[src/rtl/mem_access_unit.sv]
// mem_access_unit
//   Data-memory access unit for the MEM stage. It turns a load or store into a
//   req/ack transaction on a variable-latency data memory. It stalls the
//   pipeline until the transaction finishes, returns zero-extended load data,
//   and flags misaligned, illegal (read+write) or timed-out accesses.
// Ports
//   clk, reset                   clock (rising edge); async active-low reset
//   MemRead_mem, MemWrite_mem    load / store in the MEM stage
//   size_mem                     0=byte 1=half 2=word 3=dword
//   alu_result_mem, wr_data_mem  effective address, low-aligned store data
//   dmem_req/we/addr/be/wdata    request to memory, held until dmem_ack
//   dmem_ack, dmem_rdata         one-cycle completion, read doubleword
//   dm_read_data_mem             load result to MEM/WB (holds between loads)
//   mem_stall                    freeze upstream pipeline registers
//   mem_err                      one-cycle error pulse in DONE
module mem_access_unit #(
  parameter int TIMEOUT = 15
) (
  input  logic        clk,
  input  logic        reset,
  input  logic        MemRead_mem,
  input  logic        MemWrite_mem,
  input  logic [1:0]  size_mem,
  input  logic [63:0] alu_result_mem,
  input  logic [63:0] wr_data_mem,
  output logic        dmem_req,
  output logic        dmem_we,
  output logic [63:0] dmem_addr,
  output logic [7:0]  dmem_be,
  output logic [63:0] dmem_wdata,
  input  logic        dmem_ack,
  input  logic [63:0] dmem_rdata,
  output logic [63:0] dm_read_data_mem,
  output logic        mem_stall,
  output logic        mem_err
);

  typedef enum logic [1:0] {IDLE, BUSY, DONE} state_t;

  localparam logic [7:0] TO_LAST = 8'(TIMEOUT - 1);

  state_t      state, state_nxt;
  logic [7:0]  wait_cnt;
  logic [1:0]  size_q;
  logic [2:0]  off_q;

  logic        op, legal, aligned;
  logic [2:0]  a;
  logic [7:0]  be_calc;
  logic [63:0] wdata_calc, rd_shift, rd_ext;

  assign op    = MemRead_mem | MemWrite_mem;
  assign a     = alu_result_mem[2:0];
  assign legal = aligned & ~(MemRead_mem & MemWrite_mem);

  always_comb begin
    aligned    = 1'b1;
    be_calc    = 8'hFF;
    wdata_calc = wr_data_mem;
    case (size_mem)
      2'd0: begin
        be_calc    = 8'h01 << a;
        wdata_calc = {8{wr_data_mem[7:0]}};
      end
      2'd1: begin
        aligned    = ~a[0];
        be_calc    = 8'h03 << a;
        wdata_calc = {4{wr_data_mem[15:0]}};
      end
      2'd2: begin
        aligned    = (a[1:0] == 2'b00);
        be_calc    = 8'h0F << a;
        wdata_calc = {2{wr_data_mem[31:0]}};
      end
      default: aligned = (a == 3'b000);
    endcase
  end

  // Load data uses the offset/size captured at issue, not the live inputs.
  assign rd_shift = dmem_rdata >> {off_q, 3'b000};
  always_comb begin
    rd_ext = rd_shift;
    case (size_q)
      2'd0:    rd_ext = {56'd0, rd_shift[7:0]};
      2'd1:    rd_ext = {48'd0, rd_shift[15:0]};
      2'd2:    rd_ext = {32'd0, rd_shift[31:0]};
      default: rd_ext = rd_shift;
    endcase
  end

  always_comb begin
    state_nxt = state;
    mem_stall = 1'b0;
    case (state)
      IDLE: begin
        mem_stall = op;
        if (op) state_nxt = legal ? BUSY : DONE;
      end
      BUSY: begin
        mem_stall = 1'b1;
        if (dmem_ack || wait_cnt == TO_LAST) state_nxt = DONE;
      end
      DONE:    state_nxt = IDLE;  // ops seen here are the completed one
      default: state_nxt = IDLE;
    endcase
  end

  always_ff @(posedge clk or negedge reset) begin
    if (!reset) begin
      state            <= IDLE;
      dmem_req         <= 1'b0;
      dmem_we          <= 1'b0;
      dmem_addr        <= '0;
      dmem_be          <= '0;
      dmem_wdata       <= '0;
      dm_read_data_mem <= '0;
      mem_err          <= 1'b0;
      wait_cnt         <= '0;
      size_q           <= '0;
      off_q            <= '0;
    end else begin
      state   <= state_nxt;
      mem_err <= 1'b0;  // pulse: only set on the edge into DONE
      case (state)
        IDLE: if (op) begin
          if (legal) begin
            dmem_req   <= 1'b1;
            dmem_we    <= MemWrite_mem;
            dmem_addr  <= {alu_result_mem[63:3], 3'b000};
            dmem_be    <= be_calc;
            dmem_wdata <= wdata_calc;
            size_q     <= size_mem;
            off_q      <= a;
            wait_cnt   <= '0;
          end else begin
            mem_err <= 1'b1;
          end
        end
        BUSY: begin
          if (dmem_ack) begin
            dmem_req <= 1'b0;
            if (!dmem_we) dm_read_data_mem <= rd_ext;
          end else if (wait_cnt == TO_LAST) begin
            dmem_req <= 1'b0;
            mem_err  <= 1'b1;
            if (!dmem_we) dm_read_data_mem <= '0;
          end else begin
            wait_cnt <= wait_cnt + 8'd1;
          end
        end
        default: ;
      endcase
    end
  end

endmodule

[config.mk]
export PLATFORM = ihp-sg13g2
export DESIGN_NAME = mem_access_unit
export DESIGN_NICKNAME = d
export VERILOG_FILES = /design/src/rtl/mem_access_unit.sv
export SDC_FILE = /design/constraint.sdc
export NUM_CORES = 1
export LEC_CHECK = 0
export ABC_AREA = 1
export BUFFER_PORTS_ARGS = -buffer_cell sg13g2_buf_2
export CAP_MARGIN = 30
export CORE_MARGIN = 20
export CORE_UTILIZATION = 56
export DETAILED_ROUTE_END_ITERATION = 16
export PLACE_DENSITY = 0.85
export SLEW_MARGIN = 10
export SYNTH_ARGS = -nofsm -noshare
export SYNTH_HDL_FRONTEND = slang
export SYNTH_SLANG_ARGS = --single-unit
[constraint.sdc]
create_clock -name clk -period 2.8 [get_ports clk]
set_clock_uncertainty 0.05 [all_clocks]
set_input_delay 0.56 -clock clk [delete_from_list [all_inputs] [get_ports clk]]
set_output_delay 0.56 -clock clk [all_outputs]
set_load 0.01 [all_outputs]
[ihp-sg13g2_excerpts/config.mk]
# Excerpt of ihp-sg13g2/config.mk
# A value set with ?= is a default, which the design's own settings replace.
export DONT_USE_CELLS += \
sg13g2_lgcp_1 \
sg13g2_sighold \
sg13g2_slgcp_1 \
sg13g2_dfrbp_2
export IO_PLACER_V ?= Metal2
export IO_PLACER_H ?= Metal3
export MIN_ROUTING_LAYER    ?= Metal2
export MAX_ROUTING_LAYER    ?= Metal5
[ihp-sg13g2_excerpts/tech.lef]
# Excerpt of ihp-sg13g2/lef/sg13g2_tech.lef
LAYER Metal2
  TYPE ROUTING ;
  DIRECTION VERTICAL ;
  PITCH 0.48 ;
  WIDTH 0.20 ;
END Metal2
LAYER Metal3
  TYPE ROUTING ;
  DIRECTION HORIZONTAL ;
  PITCH 0.42 ;
  WIDTH 0.20 ;
END Metal3
LAYER Metal4
  TYPE ROUTING ;
  DIRECTION VERTICAL ;
  PITCH 0.48 ;
  WIDTH 0.20 ;
END Metal4
LAYER Metal5
  TYPE ROUTING ;
  DIRECTION HORIZONTAL ;
  PITCH 0.42 ;
  WIDTH 0.20 ;
END Metal5
# Excerpt of ihp-sg13g2/lef/sg13g2_stdcell.lef
SITE CoreSite
  CLASS CORE ;
  SIZE 0.48 BY 3.78 ;
END CoreSite
[ihp-sg13g2_excerpts/setRC.tcl]
# Excerpt of ihp-sg13g2/setRC.tcl
# kohm/um and pF/um, for estimates until the routed wires are extracted.
set_layer_rc -layer Metal2 -resistance 2.53519E-03 -capacitance 1.69121E-04
set_layer_rc -layer Metal3 -resistance 1.54329E-03 -capacitance 1.82832E-04
set_layer_rc -layer Metal4 -resistance 6.31424E-04 -capacitance 1.66454E-04
set_layer_rc -layer Metal5 -resistance 6.84051E-04 -capacitance 8.57431E-05
set_wire_rc -signal -resistance 2.07259E-03 -capacitance 1.73072E-04
set_wire_rc -clock -resistance 2.48603E-03 -capacitance 1.44812E-04
[ihp-sg13g2_excerpts/cells.lib]
/* Excerpt of the cell library that the flow read, with its values unchanged. Cells: for some kinds
   of gate, the type with the most instances after synthesis (run 1). It also covers part of the
   worst setup path after layout (run 1). Delay tables are given for some arcs of that path, cut to
   the rows and columns near its slews and loads. Where several tables fit an arc's edges, the
   slowest sets its delay; tables that set no delay on this path are left out. Other cells,
   attributes and tables are omitted. */
/* ihp-sg13g2/lib/sg13g2_stdcell_typ_1p20V_25C.lib */
library (sg13g2_stdcell_typ_1p20V_25C) {
  delay_model : table_lookup;
  capacitive_load_unit (1,pf);
  leakage_power_unit : "1pW";
  time_unit : "1ns";
  voltage_unit : "1V";
  nom_temperature : 25;
  nom_voltage : 1.2;
  operating_conditions (sg13g2_stdcell_typ_1p20V_25C) {
    process : 1;
    temperature : 25;
    voltage : 1.2;
  }
  lu_table_template (TIMING_DELAY_7x7ds1) {
    variable_1 : input_net_transition;
    variable_2 : total_output_net_capacitance;
  }
  cell (sg13g2_buf_1) {
    area : 7.2576;
    pin (X) {
      direction : "output";
      function : "A";
      timing () {
        related_pin : "A";
        timing_sense : positive_unate;
        timing_type : combinational;
        cell_rise (TIMING_DELAY_7x7ds1) {
          index_1 ("0.0186, 0.0966, 0.174, 0.3294");
          index_2 ("0.0234, 0.039");
          values ( \
            "0.115315, 0.158891", \
            "0.149228, 0.192875", \
            "0.170779, 0.214343", \
            "0.202704, 0.246186" \
          );
        }
      }
    }
    pin (A) {
      direction : "input";
      capacitance : 0.00226339;
      rise_capacitance : 0.00229273;
      fall_capacitance : 0.00223405;
    }
  }
  cell (sg13g2_buf_2) {
    area : 9.072;
    pin (X) {
      direction : "output";
      function : "A";
      timing () {
        related_pin : "A";
        timing_sense : positive_unate;
        timing_type : combinational;
        cell_fall (TIMING_DELAY_7x7ds1) {
          index_1 ("0.0186, 0.0966");
          index_2 ("0.001, 0.0468, 0.078");
          values ( \
            "0.0610477, 0.122568, 0.157706", \
            "0.0973287, 0.160149, 0.195372" \
          );
        }
      }
    }
    pin (A) {
      direction : "input";
      capacitance : 0.00261926;
      rise_capacitance : 0.002663;
      fall_capacitance : 0.00257552;
    }
  }
  cell (sg13g2_dfrbpq_1) {
    area : 48.9888;
    cell_leakage_power : 510.516;
    pin (Q) {
      direction : "output";
      function : "IQ";
    }
    pin (CLK) {
      direction : "input";
      capacitance : 0.00276968;
      rise_capacitance : 0.00296935;
      fall_capacitance : 0.00253673;
    }
    pin (D) {
      direction : "input";
      capacitance : 0.00141962;
      rise_capacitance : 0.00140953;
      fall_capacitance : 0.00142972;
    }
    pin (RESET_B) {
      direction : "input";
      capacitance : 0.00508666;
      rise_capacitance : 0.00509659;
      fall_capacitance : 0.00507838;
    }
    ff (IQ,IQN) {
      clear : "RESET_B'";
      clocked_on : "CLK";
      next_state : "D";
    }
  }
  cell (sg13g2_inv_1) {
    area : 5.4432;
    cell_leakage_power : 63.0032;
    pin (Y) {
      direction : "output";
      function : "!(A)";
    }
    pin (A) {
      direction : "input";
      capacitance : 0.00286745;
      rise_capacitance : 0.0029192;
      fall_capacitance : 0.00281571;
    }
  }
  cell (sg13g2_nand2_1) {
    area : 7.2576;
    cell_leakage_power : 81.2456;
    pin (Y) {
      direction : "output";
      function : "!(A*B)";
    }
    pin (A) {
      direction : "input";
      capacitance : 0.00288593;
      rise_capacitance : 0.00292764;
      fall_capacitance : 0.00284422;
    }
    pin (B) {
      direction : "input";
      capacitance : 0.00297812;
      rise_capacitance : 0.00309603;
      fall_capacitance : 0.0028602;
    }
  }
  cell (sg13g2_nand3_1) {
    area : 9.072;
    pin (Y) {
      direction : "output";
      function : "!(A*B*C)";
      timing () {
        related_pin : "B";
        timing_sense : negative_unate;
        timing_type : combinational;
        cell_fall (TIMING_DELAY_7x7ds1) {
          index_1 ("0.0186, 0.0966");
          index_2 ("0.001, 0.0234, 0.039");
          values ( \
            "0.0533148, 0.188643, 0.281644", \
            "0.0793009, 0.223065, 0.316535" \
          );
        }
      }
    }
    pin (A) {
      direction : "input";
      capacitance : 0.00287977;
      rise_capacitance : 0.00291574;
      fall_capacitance : 0.0028438;
    }
    pin (B) {
      direction : "input";
      capacitance : 0.00300949;
      rise_capacitance : 0.00311491;
      fall_capacitance : 0.00290407;
    }
    pin (C) {
      direction : "input";
      capacitance : 0.00297917;
      rise_capacitance : 0.00310025;
      fall_capacitance : 0.00285809;
    }
  }
  cell (sg13g2_nor2_2) {
    area : 10.8864;
    pin (Y) {
      direction : "output";
      function : "!(A+B)";
      timing () {
        related_pin : "A";
        timing_sense : negative_unate;
        timing_type : combinational;
        cell_rise (TIMING_DELAY_7x7ds1) {
          index_1 ("0.0186, 0.0966");
          index_2 ("0.001, 0.0234");
          values ( \
            "0.0393946, 0.106203", \
            "0.0627281, 0.136898" \
          );
        }
      }
    }
    pin (A) {
      direction : "input";
      capacitance : 0.00580332;
      rise_capacitance : 0.0057576;
      fall_capacitance : 0.00584904;
    }
    pin (B) {
      direction : "input";
      capacitance : 0.00560432;
      rise_capacitance : 0.00575112;
      fall_capacitance : 0.00545751;
    }
  }
  cell (sg13g2_o21ai_1) {
    area : 9.072;
    cell_leakage_power : 126.64;
    pin (Y) {
      direction : "output";
      function : "!((A1+A2)*B1)";
      timing () {
        related_pin : "B1";
        timing_sense : negative_unate;
        timing_type : combinational;
        when : "(!A1 * A2)";
        cell_fall (TIMING_DELAY_7x7ds1) {
          index_1 ("0.0186, 0.0966, 0.174");
          index_2 ("0.001, 0.0234, 0.039");
          values ( \
            "0.0305325, 0.125421, 0.189685", \
            "0.0513187, 0.164905, 0.230136", \
            "0.0623565, 0.198658, 0.268314" \
          );
        }
      }
    }
    pin (A1) {
      direction : "input";
      capacitance : 0.00337155;
      rise_capacitance : 0.00346418;
      fall_capacitance : 0.00327892;
    }
    pin (A2) {
      direction : "input";
      capacitance : 0.0033406;
      rise_capacitance : 0.00352754;
      fall_capacitance : 0.00315366;
    }
    pin (B1) {
      direction : "input";
      capacitance : 0.00320963;
      rise_capacitance : 0.00329962;
      fall_capacitance : 0.00311964;
    }
  }
}
[Use of the excerpt's cells after synthesis (run 1)]
Instances and area
  nand2_1: count 270, area of all instances 1959.6 sq um
  dfrbpq_1: count 215, area of all instances 10532.6 sq um
  o21ai_1: count 194, area of all instances 1760.0 sq um
  inv_1: count 81, area of all instances 440.9 sq um
  nand3_1: count 76, area of all instances 689.5 sq um
  buf_1: count 42, area of all instances 304.8 sq um
  buf_2: count 22, area of all instances 199.6 sq um
  nor2_2: count 5, area of all instances 54.4 sq um
  types not in the excerpt (26): count 339, area of all instances 4292.3 sq um
  total: count 1244, area of all instances 20233.7 sq um

[Worst setup path after layout (run 1), arc by arc]
With extracted wires. A load is pins plus wire; the timer also models wire resistance, so a delay can differ from the table's value at that load.
Launch
  path type: input to register
  arrival at the input port: 0.5600 ns
Arcs
  buf_2: arc A->X, edges fall->fall, input wire delay 0.0001 ns, input transition 0.0002 ns, fanout 7, load capacitance 0.0330 pF, cell delay 0.0950 ns, output arrival 0.6551 ns
  nor2_2: arc A->Y, edges fall->rise, input wire delay 0.0004 ns, input transition 0.0620 ns, fanout 2, load capacitance 0.0100 pF, cell delay 0.0810 ns, output arrival 0.7365 ns
  nand2_2: arc A->Y, edges rise->fall, input wire delay 0.0001 ns, input transition 0.0629 ns, fanout 3, load capacitance 0.0143 pF, cell delay 0.0722 ns, output arrival 0.8087 ns
  nand2_2: arc A->Y, edges fall->rise, input wire delay 0.0001 ns, input transition 0.0591 ns, fanout 2, load capacitance 0.0084 pF, cell delay 0.0427 ns, output arrival 0.8515 ns
  nand3_1: arc B->Y, edges rise->fall, input wire delay 0.0000 ns, input transition 0.0338 ns, fanout 4, load capacitance 0.0210 pF, cell delay 0.1805 ns, output arrival 1.0320 ns
  nor2b_2: arc A->Y, edges fall->rise, input wire delay 0.0003 ns, input transition 0.1919 ns, fanout 8, load capacitance 0.0549 pF, cell delay 0.2654 ns, output arrival 1.2978 ns
  buf_1: arc A->X, edges rise->rise, input wire delay 0.0020 ns, input transition 0.2501 ns, fanout 5, load capacitance 0.0301 pF, cell delay 0.2050 ns, output arrival 1.5047 ns
  buf_1: arc A->X, edges rise->rise, input wire delay 0.0001 ns, input transition 0.1294 ns, fanout 7, load capacitance 0.0281 pF, cell delay 0.1714 ns, output arrival 1.6762 ns
  buf_1: arc A->X, edges rise->rise, input wire delay 0.0003 ns, input transition 0.1208 ns, fanout 7, load capacitance 0.0326 pF, cell delay 0.1816 ns, output arrival 1.8580 ns
  o21ai_1: arc B1->Y, edges rise->fall, input wire delay 0.0003 ns, input transition 0.1389 ns, fanout 1, load capacitance 0.0059 pF, cell delay 0.0848 ns, output arrival 1.9432 ns
  o21ai_1: arc A2->Y, edges fall->rise, input wire delay 0.0001 ns, input transition 0.0641 ns, fanout 1, load capacitance 0.0054 pF, cell delay 0.1070 ns, output arrival 2.0502 ns
End of the path
  data arrival time: 2.0503 ns
  data required time: 2.9141 ns
  path slack: 0.8638 ns

==> reports/results.ini, run 1 <==
[status]
status=finished clean

[clock_network]
clkSinkCount=215
cts_tree=built
clockBufferDepth=3
cts-root-buf=buf_8
cts-resized-gates=0
cts-buffers-inserted=32
htreeDepth=2
clk_latency_ns=0.31
cts_hold_buf=0
clkSlewWorstSetupHoldPaths_ns=0.03
postCtsSetupBuffers=0

[hold_path]
min_from=dm_read_data_mem[46]
hold_class=flop to flop
whs_path_depth=2
worstHoldEndpoint=dm_read_data_mem[46]

[place]
place_hpwl_um=45300
port_buffers=399
gp_congestion=0.645
place_area_um2=23900
dp_slack_ns=0.593

[worst_setup_path]
crit_family=buffers and inverters
rr_endpoint=dm_read_data_mem[54]
cp_common_cell=buf_1
arrival_ns=2.05
start_kind=input port
critPathKind=input port to flop
r2r_slack_ns=1.09
crit_start=alu_result_mem[1]
path_cells=buf_2 > nor2_2 > nand2_2 > nand2_2 > nand3_1 > nor2b_2 > buf_1 > buf_1 > buf_1 > o21ai_1 > o21ai_1
critPathMaxFanout=8
worst_setup_path_end_kind=flop
required_ns=2.91
crit_path_top_delay_cell=nor2b_2
timing.rr.start=wait_cnt[1]
crit_buf_inv=4
cp_slowest_stage_delay_ns=0.27
worstRegToRegCells=11

[synth]
syn_avg_cell_area_um2=16.3
synth.most_common_cell=nand2_1
ys.flop_type=dfrbpq_1
netlist_top_cells_area=dfrbpq_1 52%, nand2_1 9.7%, o21ai_1 8.7%, mux2_1 7.2%, nand3_1 3.4%
ys_warn_count=1
yosysSeqAreaShare=0.521
synthTopCellsByCount=270 x nand2_1, 215 x dfrbpq_1, 194 x o21ai_1
netlist_instances=1244
synth.distinct_cells=34
synth_seq_cells=215
yosysTopAreaCell=dfrbpq_1
yosysTopAreaCellShare=0.521
netlist_area_um2=20200

[timing]
tns_ns=0
maxSlewHeadroom=0.820
clock.fmax_mhz=516
drv_fanout=0
hold_viol=0
fin_crit_ns=1.94
setup_viol=0
maxSlewViolCount=0
period_share=0.691
tightest_slew_ns=0.451
fin_ws_ns=0.864
rsz0062_at_grt=false

[cells_and_area]
final_cell_area_um2=25300
drive_gt1_frac=0.263
areaGrowthSynthToFinish_pct=24.9
multi_input_area_um2=8110
seq_area_um2=10500
fillers=1575
diodes=0
nets=1942
post-route-util=0.720

[pwr]
power_w=0.0128
powerDensity_nw_per_um2=505
peakVddDrop_uv=6770
p_leak_nw=802

[global_route]
grt_pass1_wl_um=78000
grt_usage=0.129
antenna_found_initial=0
grt_pass1_vias=10700
overflow=0
grt_max_degree=9

[route]
wl_metal4_um=2770
routed_wirelength_um=54400
drt_iter0_markers=714
dr_total_vias=10800
metal3_length_um=24600
wire_per_inst_um=31.2
wl_metal2_um=27000
route.detailed.drc=0
vias_per_cell=6.22
postRouteAntennaNets=0
top_layer=Metal5
firstDrtPassIters=5

[floorplanning]
dieArea_um2=52900
core_area_um2=35100
tap_cells=0
fp.dieW_um=230
initial_core_util=0.576
die_h_um=230
rows=49
pin_count=403

[run]
cap_violations=0

## cells in the final DEF, fill, tap and decap left out, types with 12 or more instances in the layout
master    instances
nor2_1           45
nand2_1         270
buf_2           405
o21ai_1         194
dfrbpq_1        215
mux2_1           80
buf_1           146
nand3_1          76
a221oi_1         12
inv_1            82
a22oi_1          14
a21oi_1          64
nand2b_1         37
buf_16           28
## worst reg2reg max path, stage delays in order, from the launching register on
cell	delay, ns
dfrbpq_1	0.19
inv_1	0.05
nor2_1	0.08
nand2b_1	0.09
nor2_2	0.09
nor2_1	0.05
nor3_2	0.19
inv_2	0.13
buf_1	0.17
buf_1	0.18
buf_1	0.16
o21ai_1	0.13
## metal layers
| metal | vias to the layer above | track usage |
|---|---|---|
| Metal5 | - | 0.000399 |
| Metal4 | 7 | 0.00133 |
| Metal3 | 493 | 0.212 |
| Metal2 | 5012 | 0.315 |
| Metal1 | 5335 | - |
## sequential cells by signal, summed over array words and instances, names as in the netlist
register	count
dm_read_data_mem	64
dmem_we	1
dmem_wdata	64
mem_err	1
wait_cnt	8
size_q	2
dmem_req	1
dmem_addr	61
dmem_be	8
state	2
off_q	3
## report_power, final
group          total (W)  switching, W  internal (W)
clock            0.00245      0.000876       0.00158
combinational    0.00390       0.00217       0.00173
sequential       0.00642      0.000525       0.00589
## layout make-up
cell class / count / area share
tie: 3 / 0.000861
clock buffer: 33 / 0.0549
inverter: 87 / 0.0193
timing repair buffer: 551 / 0.187
sequential: 215 / 0.417
multi-input combinational: 853 / 0.321
clock inverter: 1 / 0.000215
## worst max path at each step
stage               depth (start not counted)  slack [ns]             end
CTS                                         9        0.90   dmem_addr[37]
finish                                     11        0.86  dmem_wdata[33]
detailed placement                          9        0.59   dmem_addr[37]
floorplan                                  11        1.18   dmem_addr[40]
global placement                            9        0.67   dmem_addr[36]
global route                               11        0.79  dmem_wdata[33]
## cells by family (layout without fill, tap and decap cells)
| logic type | after synthesis | in the layout | share of synthesized area |
|---|---|---|---|
| compound gates | 296 | 296 | 0.139 |
| mux | 80 | 80 | 0.0717 |
| xor+xnor | 1 | 1 | 0.000717 |
| other cells | 1 | 3 | 0.000359 |
| simple gates | 476 | 476 | 0.189 |
| flops | 215 | 215 | 0.521 |
| buf+inv | 175 | 672 | 0.0782 |
## per-stage QoR
step / hold slack [ns] / std cells
final: 0.236 / 1743
after global placement: 0.227 / 1709
after CTS: 0.239 / 1743
after floorplan: 0.238 / 1246
after detailed placement: 0.230 / 1709
after global routing: 0.253 / 1743
(Power assumes the default switching activity.)
==> inputs of run 2 (changes only) <==
CORE_UTILIZATION = 52   (was 56)
PLACE_DENSITY = 0.79   (was 0.85)
clock period = 1.9 ns   (was 2.8 ns; I/O delays follow)
==> reports/results.ini, run 2 (synthesized netlist as in run 1, its figures left out) <==
[floorplanning]
rows=51  ; +4.1%
tap_cells=0  ; unchanged
pin_count=403  ; unchanged
die_h_um=237  ; +3.1%
fp.dieW_um=237  ; +3.1%
core_area_um2=37900  ; +8.0%
dieArea_um2=56300  ; +6.3%
initial_core_util=0.533  ; -0.0428

[worst_setup_path]
cp_slowest_stage_delay_ns=0.21  ; -0.06 ns
start_kind=flop
required_ns=2.03  ; -0.88 ns
cp_common_cell=buf_1
crit_path_top_delay_cell=dfrbpq_1
crit_buf_inv=3  ; -1
worst_setup_path_end_kind=flop
worstRegToRegCells=10  ; -1
crit_family=simple AND/OR/NAND/NOR gates
critPathKind=flop to flop
path_cells=nand2_2 > nand2b_1 > nor2_2 > nor2_1 > nor3_2 > buf_1 > buf_1 > buf_1 > nand2_1 > nand2_1
rr_endpoint=dm_read_data_mem[6]
r2r_slack_ns=0.36  ; -0.73 ns
arrival_ns=1.67  ; -0.38 ns
timing.rr.start=wait_cnt[2]
critPathMaxFanout=7  ; -1

[route]
wl_metal2_um=27700  ; +2.6%
postRouteAntennaNets=0  ; unchanged
route.detailed.drc=0  ; unchanged
firstDrtPassIters=4  ; -1
vias_per_cell=6.04  ; -3.0%
wl_metal4_um=1720  ; -38%
metal3_length_um=25100  ; +2.1%
dr_total_vias=10600  ; -2.1%
wire_per_inst_um=31.0  ; -0.59%
drt_iter0_markers=793  ; +11%
routed_wirelength_um=54500  ; +0.27%

[place]
port_buffers=399  ; unchanged
gp_congestion=0.649  ; +0.64%
dp_slack_ns=0.230  ; -0.363 ns
place_hpwl_um=45900  ; +1.3%

[pwr]
peakVddDrop_uv=17200  ; +150%
p_leak_nw=957  ; +19%
powerDensity_nw_per_um2=740  ; +47%

[clock_network]
cts-resized-gates=0  ; unchanged
cts-buffers-inserted=32  ; unchanged
cts-root-buf=buf_8
cts_hold_buf=0  ; unchanged
clk_latency_ns=0.31  ; about the same
clkSinkCount=215  ; unchanged
htreeDepth=2  ; unchanged
cts_tree=built
postCtsSetupBuffers=0  ; unchanged
clkSlewWorstSetupHoldPaths_ns=0.03  ; about the same
clockBufferDepth=3  ; unchanged

[timing]
rsz0062_at_grt=false
hold_viol=0  ; unchanged
fin_ws_ns=0.355  ; -0.509 ns
clock.fmax_mhz=647
fin_crit_ns=1.54
period_share=0.813
tightest_slew_ns=0.475  ; +0.0242 ns
setup_viol=0  ; unchanged
maxSlewHeadroom=0.811  ; -0.00965
tns_ns=0  ; unchanged
maxSlewViolCount=0  ; unchanged
drv_fanout=0  ; unchanged

[global_route]
grt_pass1_vias=10500  ; -1.7%
grt_max_degree=9  ; unchanged
grt_pass1_wl_um=77700  ; -0.40%
overflow=0  ; unchanged
grt_usage=0.121  ; -0.00808
antenna_found_initial=0  ; unchanged

[hold_path]
hold_class=input port to flop
min_from=wr_data_mem[39]
whs_path_depth=3  ; +1
worstHoldEndpoint=dmem_wdata[39]

[run]
cap_violations=0  ; unchanged

[status]
status=finished clean

[cells_and_area]
final_cell_mix=415 x buf_2, 270 x nand2_1, 215 x dfrbpq_1, 194 x o21ai_1, 148 x buf_1
nets=1957  ; +0.77%
final_common_cell=buf_2
drive_gt1_frac=0.268  ; +0.00515
areaGrowthSynthToFinish_pct=25.7
diodes=0  ; unchanged
top_regs=dm_read_data_mem (64), dmem_wdata (64), dmem_addr (61)

[run 2: cell types whose count changed in the layout (fill, tap and decap cells not counted)]
| cell | previous run | this run |
|---|---|---|
| buf_2 | 405 | 415 |
| buf_1 | 146 | 148 |
| buf_4 | 0 | 2 |
| buf_8 | 5 | 6 |
[run 2: how the worst max path moves through the flow]
| stage | from | end | slack (ns) | depth (start not counted) |
|---|---|---|---|---|
| CTS | wait_cnt[2] | dm_read_data_mem[6] | 0.39 | 10 |
| global route | wait_cnt[2] | dm_read_data_mem[7] | 0.24 | 10 |
| finish | wait_cnt[2] | dm_read_data_mem[6] | 0.36 | 10 |
| global placement | alu_result_mem[1] | dmem_addr[23] | 0.26 | 10 |
| floorplan | size_mem[0] | dmem_addr[40] | 0.46 | 11 |
| detailed placement | size_mem[0] | dmem_wdata[47] | 0.23 | 8 |
[run 2: layout make-up]
| type | instances | area (um2) |
|---|---|---|
| clock buffers | 33 | 1390 |
| clock inverters | 1 | 5.44 |
| fillers | 1860 | 12500 |
| inverters | 87 | 488 |
| multi-input cells | 853 | 8110 |
| flip-flops and latches | 215 | 10500 |
| tie cells | 3 | 21.8 |
| repair buffers | 566 | 4890 |
[run 2: where the power goes]
part	switching [W]	total, W	internal, W
sequential	0.000780	0.00946	0.00868
combinational	0.00320	0.00578	0.00258
clock	0.00126	0.00359	0.00232
total	0.00525	0.0188	0.0136
[run 2: layer usage]
layer   part of all wire  track usage  vias up
Metal4             0.032      0.00203        8
Metal1                 -            -     5351
Metal3              0.46        0.202      320
Metal5           0.00068            0        -
Metal2              0.51        0.290     4935
[run 2: worst register-to-register path: stages, from the launching register on]
cell and delay (ns):
dfrbpq_1 0.21, nand2_2 0.07, nand2b_1 0.10, nor2_2 0.09, nor2_1 0.06, nor3_2 0.16, buf_1 0.20, buf_1 0.18
buf_1 0.18, nand2_1 0.08, nand2_1 0.04
[run 2: through the flow]
stage | power (W) | instance area (um2) | utilization | hold slack [ns] | instances
after floorplan | 0.0126 | 20200 | - | 0.238 | 1246
after global placement | 0.0150 | 24000 | 0.634 | 0.228 | 1724
after detailed placement | 0.0152 | 24000 | 0.634 | 0.230 | 1724
final | 0.0188 | 25400 | 0.671 | 0.210 | 1758
after global routing | 0.0196 | 25400 | 0.671 | 0.186 | 1758
after CTS | 0.0188 | 25400 | 0.671 | 0.189 | 1758
==> inputs of run 3 (changes only) <==
CORE_UTILIZATION = 47   (was 52)
PLACE_DENSITY = 0.75   (was 0.79)
clock period = 1.25 ns   (was 1.9 ns; I/O delays follow)
==> reports/results.ini, run 3 (synthesized netlist as in run 1, its figures left out) <==
[status]
status=finished with violations
violations=setup timing

[worst_setup_path]
critPathKind=flop to primary output
crit_start=state[1]
timing.rr.start=wait_cnt[3]
worst_setup_path_end_kind=primary output
r2r_slack_ns=0.03  ; -0.33 ns
arrival_ns=0.97  ; -0.70 ns
worstRegToRegCells=10  ; unchanged
rr_endpoint=dm_read_data_mem[63]
required_ns=0.95  ; -1.08 ns
start_kind=flop
critPathMaxFanout=3  ; -4

[hold_path]
worstHoldEndpoint=dmem_wdata[38]
whs_path_depth=3  ; unchanged
min_from=wr_data_mem[38]
hold_class=input port to flop

[global_route]
grt_usage=0.117  ; -0.00452
grt_pass1_vias=11000  ; +5.2%
grt_pass1_wl_um=82100  ; +5.6%
antenna_found_initial=0  ; unchanged
overflow=0  ; unchanged
grt_max_degree=9  ; unchanged

[clock_network]
clk_latency_ns=0.31  ; about the same
cts-root-buf=buf_8
cts_tree=built
htreeDepth=2  ; unchanged
clockBufferDepth=3  ; unchanged
clkSinkCount=215  ; unchanged
cts-buffers-inserted=32  ; unchanged
clkSlewWorstSetupHoldPaths_ns=0.03  ; about the same

[pwr]
p_leak_nw=1110  ; +16%
power_w=0.0301  ; +60%
peakVddDrop_uv=38200  ; +120%
powerDensity_nw_per_um2=1080  ; +47%

[floorplanning]
die_h_um=247  ; +4.3%
tap_cells=0  ; unchanged
initial_core_util=0.479  ; -0.0542
core_area_um2=42200  ; +11%
dieArea_um2=61300  ; +8.8%
rows=54  ; +5.9%
fp.dieW_um=247  ; +4.3%
pin_count=403  ; unchanged

[route]
wl_metal4_um=1820  ; +5.5%
firstDrtPassIters=5  ; +1
metal3_length_um=25600  ; +1.8%
wl_metal2_um=29500  ; +6.7%
wire_per_inst_um=30.3  ; -2.5%
postRouteAntennaNets=0  ; unchanged
route.detailed.drc=0  ; unchanged
dr_total_vias=11000  ; +3.3%
vias_per_cell=5.83  ; -3.5%
routed_wirelength_um=56900  ; +4.3%
drt_iter0_markers=743  ; -6.3%

[timing]
tightest_slew_ns=0.246  ; -0.229 ns
tns_ns=-0.0243  ; -0.0243 ns
rsz0062_at_grt=true
maxSlewHeadroom=0.902  ; +0.0913
hold_viol=0  ; unchanged
fin_ws_ns=-0.0243  ; -0.379 ns
fin_crit_ns=1.27
setup_viol=1  ; +1
maxSlewViolCount=0  ; unchanged
clock.fmax_mhz=785
period_share=1.02
drv_fanout=0  ; unchanged

[cells_and_area]
nets=2080  ; +6.3%
multi_input_area_um2=8180  ; +0.89%
drive_gt1_frac=0.321  ; +0.0521
final_cell_mix=453 x buf_2, 261 x nand2_1, 210 x dfrbpq_1, 194 x o21ai_1, 165 x buf_1
post-route-util=0.657  ; -0.0135
areaGrowthSynthToFinish_pct=37.1
fillers=2138  ; +15%
top_regs=dm_read_data_mem (64), dmem_wdata (64), dmem_addr (61)
diodes=0  ; unchanged
seq_area_um2=10500  ; about the same
final_common_cell=buf_2

[place]
place_hpwl_um=47100  ; +2.7%
port_buffers=399  ; unchanged
gp_congestion=0.642  ; -1.2%

[run]
cap_violations=0  ; unchanged

run 3: cell count changes in the layout (fill, tap and decap cells not counted), sizes merged:
cell  change
buf     +123
run 3: layer usage:
metal | up-vias | part of all wire | GRT usage
Metal5 | - | 0.00012 | 0
Metal4 | 2 | 0.032 | 0.00164
Metal3 | 320 | 0.45 | 0.189
Metal2 | 5017 | 0.52 | 0.287
Metal1 | 5622 | - | -
run 3: metrics by stage:
step                instance area (um2)  hold WS (ns)  cells  setup WS [ns]
detailed placement                25500         0.230   1825         -0.207
floorplan                         20300         0.238   1246        -0.0332
global placement                  25500         0.229   1822         -0.175
global route                      27700        0.0575   1881        -0.0867
CTS                               27000        0.0575   1861        -0.0482
finish                            27700        0.0785   1881        -0.0243
run 3: power breakdown:
part           switching, W  internal, W
sequential          0.00115       0.0132
clock               0.00196      0.00353
combinational       0.00516      0.00509
run 3: worst max-delay path: stages, from the launching register on:
cell and delay [ns]:
dfrbpq_2 0.19, nor2_2 0.07, inv_2 0.04, a21oi_2 0.09, buf_2 0.10, nand2b_1 0.07, buf_2 0.10
run 3: how the worst max path moves through the flow:
stage	slack [ns]	endpoint
floorplan	-0.03	dmem_addr[40]
global placement	-0.18	dmem_addr[34]
detailed placement	-0.21	dmem_addr[50]
CTS	-0.05	mem_stall
global route	-0.09	mem_stall
finish	-0.02	mem_stall
run 3: cell type report:
type | instances | share of cell area
Tie cell | 3 | 0.000785
Clock inverter | 1 | 0.000196
Sequential cell | 215 | 0.380
Timing Repair Buffer | 689 | 0.255
Clock buffer | 33 | 0.0500
Inverter | 87 | 0.0186
Multi-Input combinational cell | 853 | 0.295
run 3: what timing repair did:
| item | 4_1_cts | 5_1_grt |
|---|---|---|
| pin swaps | 0 | 36 |
| setup endpoints to repair | 88 | 124 |
| setup buffers | 2 | 20 |
| hold buffers | 0 | 0 |
| endpoints found under the hold margin | 0 | 0 |
| gates cloned | 0 | 0 |
| resized for setup | 13 | 93 |
